<file path="src/rtl/armleocpu_tlb_pkg.sv">
// Shared widths, PTE flag bit positions and the TLB entry layout.
package armleocpu_tlb_pkg;

  localparam int VPN_W       = 20;
  localparam int PPN_W       = 22;
  localparam int TAG_FLAGS_W = 8;

  // PTE flag bit indices inside accesstag {D,A,G,U,X,W,R,V}
  localparam int FLAG_V = 0;
  localparam int FLAG_R = 1;
  localparam int FLAG_W = 2;
  localparam int FLAG_X = 3;
  localparam int FLAG_U = 4;
  localparam int FLAG_G = 5;
  localparam int FLAG_A = 6;
  localparam int FLAG_D = 7;

  // Tag is held VPN-wide (VPN >> ENTRIES_W, upper bits zero) so the layout
  // does not depend on the entry-count parameter of the instantiating module.
  typedef struct packed {
    logic                   valid;
    logic [VPN_W-1:0]       tag;
    logic [PPN_W-1:0]       phys;
    logic [TAG_FLAGS_W-1:0] accesstag;
  } tlb_entry_t;

endpackage

</file>
<file path="src/rtl/armleocpu_tlb_ram.sv">
// Direct-mapped TLB entry storage: one write port, one registered read port,
// flash-clear of all valid bits (clear beats a same-cycle write).
module armleocpu_tlb_ram
  import armleocpu_tlb_pkg::*;
#(
  parameter int ENTRIES_W = 3
) (
  input  logic                 clk,
  input  logic                 rst_n,
  input  logic                 rd_en,
  input  logic [ENTRIES_W-1:0] rd_idx,
  output tlb_entry_t           rd_entry,
  input  logic                 wr_en,
  input  logic [ENTRIES_W-1:0] wr_idx,
  input  tlb_entry_t           wr_entry,
  input  logic                 clear
);

  localparam int unsigned ENTRIES = 1 << ENTRIES_W;

  tlb_entry_t mem_q [ENTRIES];
  tlb_entry_t mem_d [ENTRIES];
  tlb_entry_t rd_q;
  tlb_entry_t rd_d;

  // Next storage contents and read register; read sees pre-edge contents
  always_comb begin
    mem_d = mem_q;
    if (clear) begin
      for (int unsigned i = 0; i < ENTRIES; i++) mem_d[i].valid = 1'b0;
    end else if (wr_en) begin
      mem_d[wr_idx] = wr_entry;
    end
    rd_d = rd_en ? mem_q[rd_idx] : rd_q;
  end

  // Storage and read-port registers
  always_ff @(posedge clk) begin
    if (!rst_n) begin
      for (int unsigned i = 0; i < ENTRIES; i++) mem_q[i] <= '0;
      rd_q <= '0;
    end else begin
      mem_q <= mem_d;
      rd_q  <= rd_d;
    end
  end

  assign rd_entry = rd_q;

endmodule

</file>
<file path="src/rtl/armleo_cpu_tlb.sv">
// Sv32 TLB for the ArmleoCPU MMU: direct-mapped, one-cycle registered lookup,
// bare-mode bypass when enable=0.
// Optional simulation checks: define ARMLEOCPU_TLB_ASSERT_EN.
module armleo_cpu_tlb
  import armleocpu_tlb_pkg::*;
#(
  parameter int ENTRIES_W = 3
) (
  input  logic                   clk,
  input  logic                   rst_n,
  input  logic                   enable,
  input  logic                   resolve,
  input  logic [VPN_W-1:0]       virtual_address,
  output logic                   miss,
  output logic                   done,
  output logic [PPN_W-1:0]       phys_r,
  output logic [TAG_FLAGS_W-1:0] accesstag_r,
  input  logic                   write,
  input  logic [VPN_W-1:0]       virtual_address_w,
  input  logic [PPN_W-1:0]       phys_w,
  input  logic [TAG_FLAGS_W-1:0] accesstag_w,
  input  logic                   invalidate
);

  tlb_entry_t       rd_entry;
  tlb_entry_t       wr_entry;
  logic             done_q, done_d;
  logic             enable_q, enable_d;
  logic [VPN_W-1:0] va_q, va_d;
  logic             hit;
  logic             miss_raw;

  assign wr_entry = '{valid:     accesstag_w[FLAG_V],
                      tag:       virtual_address_w >> ENTRIES_W,
                      phys:      phys_w,
                      accesstag: accesstag_w};

  armleocpu_tlb_ram #(.ENTRIES_W(ENTRIES_W)) u_ram (
    .clk      (clk),
    .rst_n    (rst_n),
    .rd_en    (resolve),
    .rd_idx   (virtual_address[ENTRIES_W-1:0]),
    .rd_entry (rd_entry),
    .wr_en    (write),
    .wr_idx   (virtual_address_w[ENTRIES_W-1:0]),
    .wr_entry (wr_entry),
    .clear    (invalidate)
  );

  // Capture request context alongside the RAM read; held while idle
  always_comb begin
    done_d   = resolve;
    enable_d = resolve ? enable : enable_q;
    va_d     = resolve ? virtual_address : va_q;
  end

  // Request registers; enable_q resets to 1 so the idle result after
  // reset decodes as an all-zero miss rather than a bypass
  always_ff @(posedge clk) begin
    if (!rst_n) begin
      done_q   <= 1'b0;
      enable_q <= 1'b1;
      va_q     <= '0;
    end else begin
      done_q   <= done_d;
      enable_q <= enable_d;
      va_q     <= va_d;
    end
  end

  // Result decode from registered state only; since every source holds
  // while idle, the outputs hold their last value when done=0
  always_comb begin
    hit         = rd_entry.valid && (rd_entry.tag == (va_q >> ENTRIES_W));
    miss_raw    = 1'b0;
    phys_r      = '0;
    accesstag_r = '0;
    if (!enable_q) begin
      phys_r      = {2'b00, va_q};
      accesstag_r = '1;
    end else if (hit) begin
      phys_r      = rd_entry.phys;
      accesstag_r = rd_entry.accesstag;
    end else begin
      miss_raw    = 1'b1;
    end
  end

  assign done = done_q;
  assign miss = done_q & miss_raw;

`ifdef ARMLEOCPU_TLB_ASSERT_EN
  // Simulation-only protocol checks
  always_ff @(posedge clk) begin
    if (rst_n) begin
      if ($isunknown({resolve, write, invalidate}))
        $error("armleo_cpu_tlb: X/Z on resolve/write/invalidate");
      if (write && invalidate)
        $error("armleo_cpu_tlb: write and invalidate asserted together");
      if (done && miss && !enable_q)
        $error("armleo_cpu_tlb: miss reported in bare mode");
    end
  end
`endif

endmodule

</file>
<file path="config.mk">
export PLATFORM = asap7
export DESIGN_NAME = armleo_cpu_tlb
export DESIGN_NICKNAME = d
export VERILOG_FILES = /design/src/rtl/armleocpu_tlb_pkg.sv /design/src/rtl/armleocpu_tlb_ram.sv /design/src/rtl/armleo_cpu_tlb.sv
export SDC_FILE = /design/constraint.sdc
export NUM_CORES = 1
export LEC_CHECK = 0
export BUFFER_PORTS_ARGS = -buffer_cell BUFx2_ASAP7_75t_R
export CAP_MARGIN = 15
export CORE_MARGIN = 2
export CORE_UTILIZATION = 60
export CORNER = BC
export DETAILED_ROUTE_END_ITERATION = 6
export PLACE_DENSITY = 0.8
export SLEW_MARGIN = 20
export SYNTH_ARGS = -nofsm -noshare
export SYNTH_HDL_FRONTEND = slang
export SYNTH_SLANG_ARGS = --single-unit
</file>
<file path="constraint.sdc">
# times in ps, capacitances in fF
create_clock -name clk -period 260 [get_ports clk]
set_input_delay 26 -clock clk [delete_from_list [all_inputs] [get_ports clk]]
set_output_delay 26 -clock clk [all_outputs]
set_load 1 [all_outputs]
</file>
==> key figures, run 1 <==
Timing
  – Slew Viols, Final: 0
  – FMAX: 3.28 GHz
  – PnR worst setup slack: -45.0 ps
  – Worst-Margin Slew: between 150 and 200 ps
  – RSZ-0062 raised after global routing: true
  – Tmin final: between 300 and 400 ps
  – Final Cycle Share: 1.17
  – Setup violations, final: 31
  – Relative slew slack: 0.403
  – Final hold violation count: 0
  – Worst Skew: ~9.4 ps

Clock tree
  – Clock Tree Buf Depth: 3
  – Cts bufs inserted: 24
  – CTS tree: done
  – CTS root buf: BUFx8
  – Clock latency at the later pin of the worst-skew pair: around 76 ps
  – Clock sinks: 454
  – Clock-pin slew on the worst setup and hold paths: between 15 and 20 ps
  – H-Tree Level Count: 1

Logic synthesis
  – Mapped Avg Cell Area: between 0.1 and 0.15 µm²
  – Sequential area share after synthesis: 0.420
  – Synthesized flop and latch total: around 450
  – Yosys cell types: 29
  – Syn Nets: roughly 2500
  – Mapped Cells: ~2400
  – Synth Warn #: 1
  – Post-Synthesis Cell Area: between 300 and 400 µm²

Global routing
  – Global-route wire length before repair: around 10 mm
  – Overflow after GRT: 0
  – Largest net degree at the start of global routing: ~70
  – Number of global-route vias before repair: 19974
  – GR Util All Layers: 0.107

Setup path
  – Critical Path AT: 279 ps
  – WP depth: 7
  – Slowest CP cell: DFFHQNx1
  – Worst R2R Setup Slack: 102 ps
  – CP delay by family, top: simple AND/OR/NAND/NOR gates
  – CP peak stage delay: around 44 ps
  – Launching point of the worst reg2reg path: enable_q
  – Setup Crit Path Kind: reg2out
  – Critical Path Sink Type: primary output
  – CP cell instances: XNOR2x1 > AND4x1 > AND5x1 > AND4x2 > BUFx12f > AO21x1 > BUFx3
  – Worst flop-to-flop path endpoint: enable_q
  – Critical Path RT: ~230 ps
  – Bufs and invs on worst path: 2
  – Worst setup SP type: register
  – R2r worst-path depth: 5
  – Crit-path max FO: 31

Placed design
  – Final Wtd Congestion: 0.562
  – Port bufs: 107
  – Post-Place Cells: about 2600
  – DP HPWL: a little over 4 mm
  – Worst Setup Slack post-DPL: roughly 33 ps

Layout
  – Fillcell total: between 2000 and 3000
  – Non-Filler Instances: roughly 2800
  – Most frequent cells in the layout: NAND2x1 (591), OA211x2 (540), DFFHQNx1 (454), BUFx2 (263), INVx1 (231)
  – Share of layout cells above drive strength 1: 0.423
  – Sequential cell area: around 130 µm²
  – Commonest non-fill, non-tap cell in the layout: NAND2x1
  – Layout area overhead: 8.93%
  – Ant diodes: 0
  – Area of the multi-input gates: about 150 µm²
  – Final core occ: 0.663
  – Fin nets: ~2700

Floorplanning
  – Die area: 725 µm²
  – Core area: 518 µm²
  – Num rows: 84
  – Die Y: between 20 and 30 µm
  – Num ports: ~110
  – Die Wd: approximately 27 µm
  – Initial Util: 0.609

Worst hold path
  – Worst Hold Launch: phys_w[15]
  – Hold Crit Depth: 4
  – Worst Hold End: u_ram.mem_q[329]
  – Worst hold path type: in2reg

Routing
  – Routed wl M4: 722 µm
  – Routed Antenna Nets: 0
  – WL M2: about 2.6 mm
  – Post-Route WL: 6.71 mm
  – Via count: 22537
  – DRC errors left: 0
  – Vias/cell: around 8.1
  – DR iter-0 viols: 627
  – WL per Instance: around 2.4 µm
  – WL M3: 3.22 mm
  – TritonRoute pass-1 iters: 4

Power
  – Leakage: about 0.23 µW
  – Total Power Consumption: 5640 µW
  – Pwr dens: 16400 nW/µm²
  – Max rail drop VDD: between 7 and 8 mV

Status
  – Failing checks: negative setup slack
  – Run status: finished, violations left

Flow run
  – Max_cap viols: 0
==> power by group <==
| part | internal (µW) | leakage [µW] | switching [µW] | total, µW |
|---|---|---|---|---|
| clock | 1170 | 0.0112 | 981 | 2150 |
| combinational | 353 | 0.141 | 334 | 687 |
| sequential | 2730 | 0.0745 | 65.5 | 2800 |
| total | 4260 | 0.227 | 1380 | 5640 |
==> layout make-up <==
| cell class | count | area share |
|---|---|---|
| clock buffer | 35 | 0.0303 |
| inverter | 234 | 0.0299 |
| clock inverter | 9 | 0.00378 |
| multi-input combinational | 1536 | 0.451 |
| sequential | 454 | 0.385 |
| tap | 168 | 0.0143 |
| timing repair buffer | 350 | 0.0858 |
==> kinds of logic (layout without fill, tap and decap cells) <==
family | after synthesis | count (layout) | synth area share
buffers and inverters | 457 | 628 | 0.0902
and+or+nand+nor | 702 | 702 | 0.195
AOI/OAI and AO/OA | 823 | 823 | 0.289
DFF | 454 | 454 | 0.420
xor gates and xnor gates | 11 | 11 | 0.00578
==> state kept, by name, indices dropped and copies added, names as in the netlist <==
name and flops:
u_ram.mem_q 384, u_ram.rd_entry 48, va_q 20, done 1
enable_q 1
==> worst reg2reg max path: cells and delay by family (launching register included) <==
family | cells | stage delay, ps
DFF | 1 | 75
and+or+nand+nor | 2 | 33
AOI/OAI and AO/OA | 1 | 11
buffers and inverters | 2 | 33
==> layer usage <==
| metal | track usage | up-vias | part of all wire |
|---|---|---|---|
| M1 | - | 8631 | - |
| M2 | 0.270 | 12383 | 0.39 |
| M7 | 0 | - | 0 |
| M3 | 0.214 | 1414 | 0.48 |
| M5 | 0.0144 | 0 | 0.018 |
| M4 | 0.0189 | 109 | 0.11 |
| M6 | 0 | 0 | 0 |
==> repair_timing <==
item	in CTS	in global routing
hold endpoints to repair	402	1
endpoints found under the setup margin	31	31
hold buffers	168	1
pin swaps	0	1
resized for setup	15	0
setup buffers	5	0
==> metrics by stage <==
stage                     TNS [ps]  cell area, µm²  hold slack [ps]
after detailed placement         0             319             41.5
after global routing         -1508             344            0.224
final                        -1275             344             2.79
after global placement           0             319             41.4
after floorplan                  0             315             28.1
after CTS                    -1139             344            0.234
==> Yosys cell counts <==
master,number,area (µm²)
BUFx12f,2,0.525
INVx2,2,0.117
BUFx4f,3,0.350
AOI22x1,3,0.437
NOR3x1,1,0.160
DFFHQNx1,454,132
NOR2x1,70,6.12
AND3x2,1,0.102
AND2x2,4,0.350
AO21x1,107,9.36
AND5x1,1,0.117
AND3x1,11,0.962
INVx1,232,10.1
NAND2x1,594,52.0
OAI21x1,5,0.583
AND4x1,3,0.306
OA22x2,1,0.146
XNOR2x1,4,0.700
AO22x1,20,2.62
BUFx6f,11,1.60
OR3x1,15,1.31
OA21x2,146,14.9
BUFx3,42,3.67
OR3x2,1,0.102
OA211x2,540,63.0
XNOR2x2,7,1.12
BUFx2,165,12.0
OA222x2,1,0.175
AND4x2,1,0.117
==> worst max-delay path by stage <==
stage | from | end | slack [ps]
final | u_ram.rd_entry[46] | accesstag_r[0] | -45
after global routing | u_ram.rd_entry[46] | phys_r[13] | -51
after CTS | u_ram.rd_entry[46] | phys_r[13] | -38
after detailed placement | va_q[9] | phys_r[21] | 33
after global placement | va_q[14] | phys_r[21] | 36
after floorplan | va_q[14] | phys_r[21] | 54
Power figures use the tool's default switching activity.
==> inputs of run 2 (changes only) <==
--- a/config.mk
+++ b/config.mk
@@ -15,4 +15,6 @@
 export SLEW_MARGIN = 20
 export SYNTH_ARGS = -nofsm -noshare
 export SYNTH_HDL_FRONTEND = slang
+export SYNTH_HIERARCHICAL = 1
+export SYNTH_MINIMUM_KEEP_SIZE = 0
 export SYNTH_SLANG_ARGS = --single-unit
==> key figures, run 2 <==
Routing
  – Post-Route WL: 7.29 mm
  – Vias/cell: between 8 and 9
  – DRC errors left: 0
  – DR iter-0 viols: 719
  – Routed Antenna Nets: 0
  – TritonRoute pass-1 iters: 5
  – Via count: around 24000
  – WL per Instance: 2.46 µm

Setup path
  – Slowest CP cell: DFFHQNx1
  – CP cell instances: INVx2 > XOR2x2 > AND4x2 > AND3x4 > AO32x1 > BUFx3
  – Critical Path AT: ~260 ps
  – CP peak stage delay: between 30 and 40 ps
  – Setup Crit Path Kind: reg2out
  – Worst flop-to-flop path endpoint: enable_q
  – R2r worst-path depth: 6
  – Launching point of the worst reg2reg path: enable_q
  – Worst setup SP type: register
  – Worst R2R Setup Slack: 116 ps
  – Critical Path Sink Type: primary output
  – Critical Path RT: between 200 and 250 ps
  – Crit-path max FO: 15

Global routing
  – Global-route wire length before repair: about 11 mm
  – Number of global-route vias before repair: between 20000 and 25000
  – Overflow after GRT: 0
  – GR Util All Layers: 0.111
  – Largest net degree at the start of global routing: 86

Floorplanning
  – Initial Util: 0.612
  – Die area: ~760 µm²
  – Core area: about 550 µm²
  – Num rows: 86
  – Num ports: about 110
  – Die Y: around 28 µm
  – Die Wd: ~28 µm

Layout
  – Non-Filler Instances: between 2000 and 3000
  – Biggest register: u_ram/mem_q
  – Ant diodes: 0
  – Share of layout cells above drive strength 1: 0.379
  – Final core occ: 0.664
  – Commonest non-fill, non-tap cell in the layout: DFFHQNx1
  – Max FFs per register: ~400
  – Fin nets: 2852
  – Layout area overhead: 8.44%
  – Most frequent cells in the layout: DFFHQNx1 (480), NAND2x1 (426), OA211x2 (422), INVx1 (278), AO21x1 (263)

Worst hold path
  – Worst Hold End: u_ram/mem_q[318]
  – Worst Hold Launch: phys_w[4]
  – Worst hold path type: in2reg
  – Hold Crit Depth: 4

Logic synthesis
  – Top post-synthesis cells by area: DFFHQNx1 (42%), OA211x2 (15%), NAND2x1 (11%)
  – Mapped Avg Cell Area: about 0.13 µm²
  – Commonest cells in the netlist: DFFHQNx1 (481), NAND2x1 (426), OA211x2 (422)
  – Post-Synthesis Cell Area: 334 µm²
  – Sequential area share after synthesis: 0.420
  – Mapped Cells: approximately 2600
  – Top cell type's share of synthesized area: 0.420
  – Most frequent cell after synthesis: DFFHQNx1
  – Yosys cell types: 30
  – Synth area leader: DFFHQNx1
  – Synthesized flop and latch total: 481
  – Ys flop type: DFFHQNx1
  – FFs w/ async S/R, synth: 0
  – Synth Warn #: 33

Timing
  – PnR worst setup slack: -24.9 ps
  – Slew Viols, Final: 0
  – Final Cycle Share: 1.10
  – Tmin final: 285 ps
  – Relative slew slack: 0.567
  – Final hold violation count: 0
  – Total Neg Setup Slack: -669 ps
  – Worst Skew: ~8.4 ps
  – FMAX: 3.51 GHz
  – Setup violations, final: 31
  – Worst-Margin Slew: roughly 140 ps
  – RSZ-0062 raised after global routing: true

Power
  – Pwr dens: ~16000 nW/µm²
  – Max rail drop VDD: around 6.5 mV
  – Leakage: approximately 0.24 µW

Placed design
  – Post-Place Cells: roughly 2700
  – Port bufs: ~110
  – Final Wtd Congestion: roughly 0.56
  – DP HPWL: between 4 and 5 mm
  – Worst Setup Slack post-DPL: 44.8 ps

Clock tree
  – Clock Tree Buf Depth: 3
  – Clock-pin slew on the worst setup and hold paths: 16 ps
  – CTS root buf: BUFx8
  – CTS tree: done
  – Cts bufs inserted: 25
  – Clock latency at the later pin of the worst-skew pair: 75 ps
  – Clock sinks: about 480
  – H-Tree Level Count: 1

Status
  – Failing checks: negative setup slack
  – Run status: finished, violations left

Flow run
  – Max_cap viols: 0
[run 2: logic make-up after synthesis]
logic type,Yosys count,synth area share
AND/OR/NAND/NOR,700,0.185
XOR/XNOR,17,0.00843
other,1,0.000131
buffers and inverters,519,0.102
AO/OA/AOI/OAI,866,0.284
flip-flops,481,0.420
[run 2: layer usage]
metal  GRT usage  routed length (µm)  up-vias
M1             -                   -     9136
M2         0.268                2720    13165
M3         0.226                3530     1637
M4        0.0244                 865      123
M5        0.0163                 168        0
M6             0                   0        0
M7             0                   0        -
[run 2: cell type report]
class,count,area (µm²)
inverter,285,12.6
sequential,481,140
tap,172,5.02
tie,24,1.05
multi-input combinational,1585,160
timing repair buffer,374,31.4
clock buffer,39,10.9
clock inverter,6,0.787
fill,2633,183
[run 2: worst max-delay path by stage]
stage                  startpoint    endpoint  cells after the start
3_5_place_dp              va_q[9]  phys_r[21]                      5
6_report       u_ram/rd_entry[44]  phys_r[19]                      6
5_1_grt        u_ram/rd_entry[40]  phys_r[20]                      6
3_3_place_gp              va_q[9]  phys_r[21]                      5
4_1_cts        u_ram/rd_entry[44]  phys_r[20]                      6
2_1_floorplan             va_q[7]  phys_r[20]                      6
[run 2: metrics by stage]
stage                     power [µW]  area [µm²]  hold WS (ps)
after floorplan                 3520         335          28.2
after global placement          3620         335          43.0
after detailed placement        3620         335          43.5
after CTS                       5820         361      0.000132
after global routing            5930         362       0.00282
final                           5830         362          1.72
[run 2: repair_timing]
| item | in CTS | in global routing |
|---|---|---|
| setup buffers | 2 | 11 |
| pin swaps | 17 | 10 |
| setup endpoints to repair | 31 | 31 |
| hold buffers | 179 | 4 |
| hold endpoints to repair | 409 | 17 |
| cloned | 2 | 0 |
| resized for setup | 44 | 2 |
[run 2: critical path: cells and delay by family (launching register included)]
family / cells / cell delay [ps]
simple gates: 2 / 70
flops: 1 / 38
buf+inv: 2 / 26
xor+xnor: 1 / 25
compound gates: 1 / 22
[run 2: power breakdown]
part | switching [µW] | leakage [µW] | internal (µW) | total (µW)
Sequential | 56.6 | 0.0789 | 2890 | 2950
Combinational | 353 | 0.146 | 323 | 676
Clock | 1010 | 0.0113 | 1200 | 2210
